--- config.mk ---
export PLATFORM = ihp-sg13g2
export DESIGN_NAME = ddr_bank_timer
export DESIGN_NICKNAME = d
export VERILOG_FILES = /design/src/rtl/ddr_bank_timer.sv
export SDC_FILE = /design/constraint.sdc
export NUM_CORES = 2
export LEC_CHECK = 0
export BUFFER_PORTS_ARGS = -buffer_cell sg13g2_buf_1
export CORE_UTILIZATION = 35
export CTS_BUF_LIST = sg13g2_buf_8
export CTS_CLUSTER_DIAMETER = 200
export CTS_CLUSTER_SIZE = 6
export DETAILED_ROUTE_END_ITERATION = 6
export GPL_ROUTABILITY_DRIVEN = 0
export RECOVER_POWER = 25
export SETUP_SLACK_MARGIN = 0.4
export SYNTH_ARGS = -nofsm -noshare
export SYNTH_HDL_FRONTEND = slang
export SYNTH_SLANG_ARGS = --single-unit
--- constraint.sdc ---
create_clock -name clock -period 7.15 [get_ports clock]
set_input_delay 1.0725 -clock clock [delete_from_list [all_inputs] [get_ports clock]]
set_output_delay 1.0725 -clock clock [all_outputs]
set_load 0.03 [all_outputs]
--- src/rtl/ddr_bank_timer.sv ---
// rtl/ddr_bank_timer.sv - per-bank DDR4 command timing tracker with ready vectors and row-hit query
module ddr_bank_timer #(
  parameter int NUM_BANKS = 16,
  parameter int ROW_W     = 17,
  parameter int tRCD      = 15,
  parameter int tRP       = 15,
  parameter int tRAS      = 33,
  parameter int tRTP      = 8,
  parameter int tWR       = 16,
  parameter int tCCD      = 4,
  parameter int CWL       = 11,
  parameter int BL        = 8,
  parameter int CNT_W     = 6,
  localparam int BA_W     = $clog2(NUM_BANKS)
) (
  input  logic                 clock,
  input  logic                 reset_n,
  input  logic                 cmd_valid,
  input  logic [2:0]           cmd_type,
  input  logic [BA_W-1:0]      cmd_bank,
  input  logic [ROW_W-1:0]     cmd_row,
  input  logic [BA_W-1:0]      qry_bank,
  input  logic [ROW_W-1:0]     qry_row,
  output logic [NUM_BANKS-1:0] act_rdy,
  output logic [NUM_BANKS-1:0] cas_rdy,
  output logic [NUM_BANKS-1:0] pre_rdy,
  output logic                 prea_rdy,
  output logic                 all_idle,
  output logic                 row_hit,
  output logic                 cmd_err
);

  typedef enum logic [1:0] {
    B_IDLE        = 2'd0,
    B_ACTIVATING  = 2'd1,
    B_ACTIVE      = 2'd2,
    B_PRECHARGING = 2'd3
  } bank_state_t;

  localparam logic [2:0] CMD_DES  = 3'd0;
  localparam logic [2:0] CMD_ACT  = 3'd1;
  localparam logic [2:0] CMD_RD   = 3'd2;
  localparam logic [2:0] CMD_WR   = 3'd3;
  localparam logic [2:0] CMD_PRE  = 3'd4;
  localparam logic [2:0] CMD_PREA = 3'd5;

  localparam int WR_REC = CWL + BL / 2 + tWR;

  // Counters are loaded with (timing - 1) at the command edge, so a value of
  // zero in cycle T+timing means the constraint has just been satisfied.
  localparam logic [CNT_W-1:0] RCD_LD = CNT_W'(tRCD - 1);
  localparam logic [CNT_W-1:0] RP_LD  = CNT_W'(tRP - 1);
  localparam logic [CNT_W-1:0] RAS_LD = CNT_W'(tRAS - 1);
  localparam logic [CNT_W-1:0] RTP_LD = CNT_W'(tRTP - 1);
  localparam logic [CNT_W-1:0] WRR_LD = CNT_W'(WR_REC - 1);
  localparam logic [CNT_W-1:0] CCD_LD = CNT_W'(tCCD - 1);

  // A one-clock tRCD/tRP skips the transitional state entirely.
  localparam bank_state_t ACT_DST = (tRCD <= 1) ? B_ACTIVE : B_ACTIVATING;
  localparam bank_state_t PRE_DST = (tRP  <= 1) ? B_IDLE   : B_PRECHARGING;

  bank_state_t        st_q  [NUM_BANKS];
  bank_state_t        st_d  [NUM_BANKS];
  logic [CNT_W-1:0]   rcd_q [NUM_BANKS];
  logic [CNT_W-1:0]   rcd_d [NUM_BANKS];
  logic [CNT_W-1:0]   ras_q [NUM_BANKS];
  logic [CNT_W-1:0]   ras_d [NUM_BANKS];
  logic [CNT_W-1:0]   rp_q  [NUM_BANKS];
  logic [CNT_W-1:0]   rp_d  [NUM_BANKS];
  logic [CNT_W-1:0]   wrr_q [NUM_BANKS];
  logic [CNT_W-1:0]   wrr_d [NUM_BANKS];
  logic [CNT_W-1:0]   rtp_q [NUM_BANKS];
  logic [CNT_W-1:0]   rtp_d [NUM_BANKS];
  logic [ROW_W-1:0]   row_q [NUM_BANKS];
  logic [ROW_W-1:0]   row_d [NUM_BANKS];
  logic [CNT_W-1:0]   ccd_q;
  logic [CNT_W-1:0]   ccd_d;
  logic               cmd_err_q;

  logic [NUM_BANKS-1:0] act_raw;
  logic [NUM_BANKS-1:0] cas_raw;
  logic [NUM_BANKS-1:0] pre_raw;
  logic                 prea_raw;
  logic                 idle_raw;
  logic                 cmd_ok;
  logic                 cmd_bad;

  function automatic logic [CNT_W-1:0] sat_dec(input logic [CNT_W-1:0] v);
    return (v == '0) ? '0 : v - CNT_W'(1);
  endfunction

  // Ready vectors from registered state only; never depend on the current command.
  always_comb begin
    act_raw  = '0;
    cas_raw  = '0;
    pre_raw  = '0;
    prea_raw = 1'b1;
    idle_raw = 1'b1;
    for (int b = 0; b < NUM_BANKS; b++) begin
      act_raw[b] = (st_q[b] == B_IDLE);
      cas_raw[b] = (st_q[b] == B_ACTIVE) && (ccd_q == '0);
      pre_raw[b] = (st_q[b] == B_ACTIVE) && (ras_q[b] == '0) &&
                   (wrr_q[b] == '0) && (rtp_q[b] == '0);
      if ((st_q[b] == B_ACTIVATING) || (st_q[b] == B_PRECHARGING)) begin
        prea_raw = 1'b0;
      end
      if ((st_q[b] == B_ACTIVE) && !pre_raw[b]) begin
        prea_raw = 1'b0;
      end
      if (st_q[b] != B_IDLE) begin
        idle_raw = 1'b0;
      end
    end
  end

  // Legality of the issued command against this cycle's ready vectors.
  always_comb begin
    cmd_ok  = 1'b0;
    cmd_bad = 1'b0;
    if (cmd_valid) begin
      case (cmd_type)
        CMD_DES:           cmd_ok  = 1'b0;
        CMD_ACT:           begin cmd_ok = act_raw[cmd_bank]; cmd_bad = !act_raw[cmd_bank]; end
        CMD_RD, CMD_WR:    begin cmd_ok = cas_raw[cmd_bank]; cmd_bad = !cas_raw[cmd_bank]; end
        CMD_PRE:           begin cmd_ok = pre_raw[cmd_bank]; cmd_bad = !pre_raw[cmd_bank]; end
        CMD_PREA:          begin cmd_ok = prea_raw;          cmd_bad = !prea_raw;          end
        default:           cmd_bad = 1'b1;
      endcase
    end
  end

  // Per-bank next state: timer-driven transitions first, accepted command overrides.
  always_comb begin
    ccd_d = sat_dec(ccd_q);
    if (cmd_ok && ((cmd_type == CMD_RD) || (cmd_type == CMD_WR))) begin
      ccd_d = CCD_LD;
    end
    for (int b = 0; b < NUM_BANKS; b++) begin
      st_d[b]  = st_q[b];
      rcd_d[b] = sat_dec(rcd_q[b]);
      ras_d[b] = sat_dec(ras_q[b]);
      rp_d[b]  = sat_dec(rp_q[b]);
      wrr_d[b] = sat_dec(wrr_q[b]);
      rtp_d[b] = sat_dec(rtp_q[b]);
      row_d[b] = row_q[b];

      case (st_q[b])
        B_ACTIVATING:  if (rcd_q[b] <= CNT_W'(1)) st_d[b] = B_ACTIVE;
        B_PRECHARGING: if (rp_q[b]  <= CNT_W'(1)) st_d[b] = B_IDLE;
        default:       st_d[b] = st_q[b];
      endcase

      if (cmd_ok && (cmd_bank == b[BA_W-1:0])) begin
        case (cmd_type)
          CMD_ACT: begin
            st_d[b]  = ACT_DST;
            row_d[b] = cmd_row;
            rcd_d[b] = RCD_LD;
            ras_d[b] = RAS_LD;
          end
          CMD_RD:  rtp_d[b] = RTP_LD;
          CMD_WR:  wrr_d[b] = WRR_LD;
          CMD_PRE: begin
            st_d[b] = PRE_DST;
            rp_d[b] = RP_LD;
          end
          default: st_d[b] = st_d[b];
        endcase
      end

      if (cmd_ok && (cmd_type == CMD_PREA) && (st_q[b] == B_ACTIVE)) begin
        st_d[b] = PRE_DST;
        rp_d[b] = RP_LD;
      end
    end
  end

  // State, counter and open-row registers with synchronous reset.
  always_ff @(posedge clock) begin
    if (!reset_n) begin
      for (int b = 0; b < NUM_BANKS; b++) begin
        st_q[b]  <= B_IDLE;
        rcd_q[b] <= '0;
        ras_q[b] <= '0;
        rp_q[b]  <= '0;
        wrr_q[b] <= '0;
        rtp_q[b] <= '0;
        row_q[b] <= '0;
      end
      ccd_q     <= '0;
      cmd_err_q <= 1'b0;
    end else begin
      for (int b = 0; b < NUM_BANKS; b++) begin
        st_q[b]  <= st_d[b];
        rcd_q[b] <= rcd_d[b];
        ras_q[b] <= ras_d[b];
        rp_q[b]  <= rp_d[b];
        wrr_q[b] <= wrr_d[b];
        rtp_q[b] <= rtp_d[b];
        row_q[b] <= row_d[b];
      end
      ccd_q     <= ccd_d;
      cmd_err_q <= cmd_bad;
    end
  end

  assign act_rdy  = reset_n ? act_raw : '0;
  assign cas_rdy  = reset_n ? cas_raw : '0;
  assign pre_rdy  = reset_n ? pre_raw : '0;
  assign prea_rdy = reset_n && prea_raw;
  assign all_idle = reset_n && idle_raw;
  assign row_hit  = reset_n && (st_q[qry_bank] == B_ACTIVE) && (row_q[qry_bank] == qry_row);
  assign cmd_err  = cmd_err_q;

endmodule

# Word-level counts from Yosys, hierarchy flattened

Memories as Yosys holds them, arrays and structs flattened.
Index checks and enable logic that the tools add are counted.

Flip-flop bits (word level): 7
RAM bits: 784
Bits of input ports: 48
Memories kept: 7

Memories:

| memory      | words | width | read ports | clocked after memory_dff | wr ports | RTL line | RTL |
|---|---|---|---|---|---|---|---|
| row_q       | 16    | 17    | 1          | 0                        | 16       | 74       | `logic [ROW_W-1:0] row_q [NUM_BANKS];` |
| ras_q       | 16    | 6     | 16         | 0                        | 16       | 66       | `logic [CNT_W-1:0] ras_q [NUM_BANKS];` |
| rcd_q       | 16    | 6     | 16         | 0                        | 16       | 64       | `logic [CNT_W-1:0] rcd_q [NUM_BANKS];` |
| rp_q        | 16    | 6     | 16         | 0                        | 16       | 68       | `logic [CNT_W-1:0] rp_q [NUM_BANKS];` |
| rtp_q       | 16    | 6     | 16         | 0                        | 16       | 72       | `logic [CNT_W-1:0] rtp_q [NUM_BANKS];` |
| wrr_q       | 16    | 6     | 16         | 0                        | 16       | 70       | `logic [CNT_W-1:0] wrr_q [NUM_BANKS];` |
| +1 memories | --    | --    | --         | --                       | --       | --       |  |

$add $sub $neg: 81
Order comparisons: 33
Eq/ne operators: 102
Mux-type cells: 560
Bitwise gates (word level): 113
Reductions and logical operators: 289

Operator list:

| cell                                                                             | number |
|---|---|
| 6-bit 2-to-1 mux                                                                 | 336 |
| 17-bit 2-to-1 mux                                                                | 48 |
| 6-bit logical NOT                                                                | 81 |
| 6-bit by 1-bit subtractor with 6-bit output, second input constant               | 81 |
| 6-bit by 1-bit less-or-equal comparator with 1-bit output, second input constant | 32 |
| 2-bit 2-to-1 mux                                                                 | 82 |
| 2-bit case mux with 2 select lines                                               | 32 |
| 1-bit logical AND                                                                | 118 |
| 1-bit bitwise OR                                                                 | 112 |
| 2-bit equality test, second input constant                                       | 33 |
| 1-bit 2-to-1 mux                                                                 | 54 |
| 16-bit 2-to-1 mux                                                                | 3 |
| 3-bit AND reduction                                                              | 16 |
| 2-bit by 1-bit equality test with 1-bit output, second input constant            | 16 |
| 4-bit equality test, second input constant                                       | 8 |
| 2-bit logical NOT                                                                | 16 |
| 2-bit inequality test, second input constant                                     | 16 |
| 2-bit nonzero test                                                               | 16 |
| 1-bit logical NOT                                                                | 20 |
| 17-bit equality test                                                             | 1 |
| 1-bit logical OR                                                                 | 17 |
| 4-bit by 3-bit equality test with 1-bit output, second input constant            | 4 |
| 1-bit inequality test, second input constant                                     | 16 |
| 1-bit binary-select mux with 4-bit select                                        | 3 |
| other kinds (14)                                                                 | 17 |

# Longest topological paths before layout

An unclocked memory read counts as a cell.

Depth after elaboration: 44
Gate-level depth with buffers: 18
Gate-level depth less buffers: 9

# Least setup slack after synthesis

Ideal clock, no wire load.

Path kind: input-to-output
From: in qry_bank[2]
To: out row_hit
Arrival: 3.057 ns
Setup slack: 3.021 ns
Cell stages on the path: 8
Buffers on the path: 3
Cells stage by stage: buf_1 > buf_2 > buf_1 > mux4_1 > mux4_1 > xnor2_1 > nand4_1 > nor4_1

Word-level cells in the longest chain between the ends: 4

RTL lines:

| element                                                                         | RTL line | RTL |
|---|---|---|
| start: declaration                                                              | 22       | `input logic [BA_W-1:0] qry_bank,` |
| parallel branches: the longest is 3 deep, another holds memory read 16 x 17 bit | --       |  |
| 1-bit logical AND *                                                             | 212      | `assign row_hit = reset_n && (st_q[qry_bank] == B_ACTIVE) && (row_q[qry_bank] == qry_row);` |
| end: declaration                                                                | 29       | `output logic row_hit,` |

Mark *: on every way between the ends.

# Worst setup path after layout

Same ends and word-level chain as after synthesis.

==> metrics.yaml <==
grt:
  grt-busiest-layer: "Metal2"
  use_metal4: 0.00437
  antenna_found_initial: 0
  use_metal3: 0.123
  grt_pass1_wl_mm: 232
  grt.overflow.total: 0
  grt_pass1_vias: 31600
  track_usage: 0.0769
  grt_util_metal2: 0.186
  grt_max_degree: 17
clock_tree:
  cts_tree: "done"
  ctsHoldBuffers: 0
  cts-root-buf: "buf_8"
  ctsResizeCount: 0
  cts_sinks: 791
  cts.reportedPaths.clkPinSlew_ps: 30
  h-tree-depth: 5
  clk-insertion-delay-late_ps: 470
  cts_buffers: 181
  ctsLongestPathBuffers: 4
  cts_setup_buffers: 0
detailed_routing:
  wl_mm: 156
  routed-via-count: 32000
  via_per_inst: 6.19
  antenna_left: 0
  metal2_length_mm: 80.7
  avgRoutedWirePerCell_um: 30.2
  dr.pass1.iters: 5
  dr_wl_metal3_mm: 68.3
  wl_metal4_mm: 6.99
  drtIter0Drc: 2155
  drc: 0
setup_path:
  crit_path_top_delay_cell: "buf_1"
  crit_chain: "buf_1, buf_2, buf_1, buf_1, mux4_1, mux4_1, xnor2_1, nand4_1, nor4_1, buf_1"
  worst-path-buf-inv: 5
  slowest_delay_ps: 390
  cpMostUsedCell: "buf_1"
  worst_ep_required_time_ps: 6080
  worstPathArrival_ps: 3670
  crit_fanout: 8
  worstSetupPathType: "in -> out"
  end_kind: "primary output"
  crit_path_start_kind: "primary input"
  cpLargestDelayFamily: "buffers and inverters"
place:
  place_area_um2: 81000
  portBuffers: 99
  dpl.hpwl_mm: 120
sta:
  finalSetupViolCount: 0
  finalCritPeriodShare: 0.663
  finalHoldViolations: 0
  fin_setup_tns_ps: 0
  drv_slew: 0
  drv_fanout: 1
  tightest_slew_ps: 1050
  relSlewSlack: 0.581
  finalCriticalPeriod_ps: 4740
  fmaxAchievable_mhz: 211
  fin_skew_ps: 25.8
  rsz0062_at_grt: "false"
synthesis:
  ys_seq_area_frac: 0.499
  yosysWarnings: 1
  ys_types: 37
  netlist_instances: 4436
  syn-cell-area_um2: 77700
  synth_largest_area_cell: "dfrbpq_1"
  synth_area_leaders: "dfrbpq_1 (50%), mux2_1 (6.6%), o21ai_1 (5.0%), and2_1 (4.9%), mux4_1 (4.8%)"
  synth_top_area_frac: 0.499
  ys_ff_latch: 791
  synth.avg_cell_area_um2: 17.5
pwr:
  p_total_mw: 12.1
  power_density_nw_per_um2: 142
  ir_worst_vdd_uv: 8140
  leakage_nw: 8860
die:
  die_area_um2: 256000
  tap-cell-count: 0
  start_util: 0.352
  fp.dieH_um: 506
  die_w_um: 506
  ios: 100
  rows: 124
  core_um2: 221000
status:
  status: "finished, violations left"
  failed_checks: "fanout limit"
cells_and_area:
  nets: 5215
  n_fill_cell: 13600
  multi_input_area_um2: 33300
  fin_area_um2: 85300
  regArea_um2: 38800
  drive_above_1_share: 0.0400
  area_delta_synth_final_pct: 9.77
  layout_common_cells: "dfrbpq_1 (791), tiehi (791), o21ai_1 (430), and2_1 (417), buf_1 (381)"
hold_path:
  min_path_type: "reg -> reg"
run:
  cap_violations: 0
cells in the mapped netlist (all sizes together):
library cell    n
nand2b        130
or4            36
nand4          32
dfrbpq        791
a21o           29
and3           30
nand2         162
a22oi          45
inv            76
a221oi         39
a21oi         244
buf           624
xnor2          50
and4           36
nand3b         35
mux4           97
mux2          281
or2            44
o21ai         430
and2          417
nor4           83
xor2           30
tiehi           1
nor2          263
nand3          51
nor2b         148
nor3          203
or3            29
through the flow:
stage | worst slack (ps) | util | hold WS (ps) | std cells
floorplan | 3020 | - | 248 | 5226
global placement | 2370 | 0.367 | 266 | 4984
detailed placement | 2340 | 0.367 | 272 | 4984
CTS | 2330 | 0.387 | 281 | 5170
global route | 2190 | 0.387 | 291 | 5170
finish | 2410 | 0.387 | 280 | 5171
path summary, 6_finish.rpt:
kind,startpoint,endpoint,slack [ps],cells past startpoint
min,rcd_q[0][12],rcd_q[0][12],280,1
max reg2reg,rtp_q[1][43],row_q[0][7],2910,14
min reg2reg,rcd_q[0][12],rcd_q[0][12],280,1
max,qry_bank[2],row_hit,2410,10
metal layers:
| layer | up-vias | part of all wire |
|---|---|---|
| Metal1 | 16600 | - |
| Metal2 | 14600 | 0.52 |
| Metal4 | 22 | 0.045 |
| Metal5 | - | 0.0012 |
| Metal3 | 861 | 0.44 |
layout make-up:
cell class / count / share of cell area
Antenna cell: 1 / 0.0000638
Timing Repair Buffer: 382 / 0.0325
Multi-Input combinational cell: 2944 / 0.390
Inverter: 76 / 0.00485
Sequential cell: 791 / 0.454
Tie cell: 791 / 0.0673
Clock buffer: 185 / 0.0511
Clock inverter: 1 / 0.0000638
flip-flops by register name, summed over array words and instances, names as in the netlist:
name     cells
wrr_q       96
row_q      272
cmd_err      1
ccd_q        6
rp_q        96
rcd_q       96
st_q        32
rtp_q       96
ras_q       96
cells by family (layout without fill, tap and decap cells):
kind of cell           Yosys count  in the layout  share of synthesized area
other                            1            792                  0.0000934
XOR/XNOR                        80             80                     0.0149
AO/OA/AOI/OAI                  787            787                     0.0970
multiplexers                   378            378                      0.113
buffers and inverters          700            644                     0.0732
flip-flops                     791            791                      0.499
AND/OR/NAND/NOR               1699           1699                      0.203
report_power, final:
part           switching [mW]  internal [mW]  total (mW)
combinational            1.14          0.814        1.95
clock                    1.26           1.90        3.17
sequential              0.280           6.69        6.97
Power figures use the tool's default switching activity.
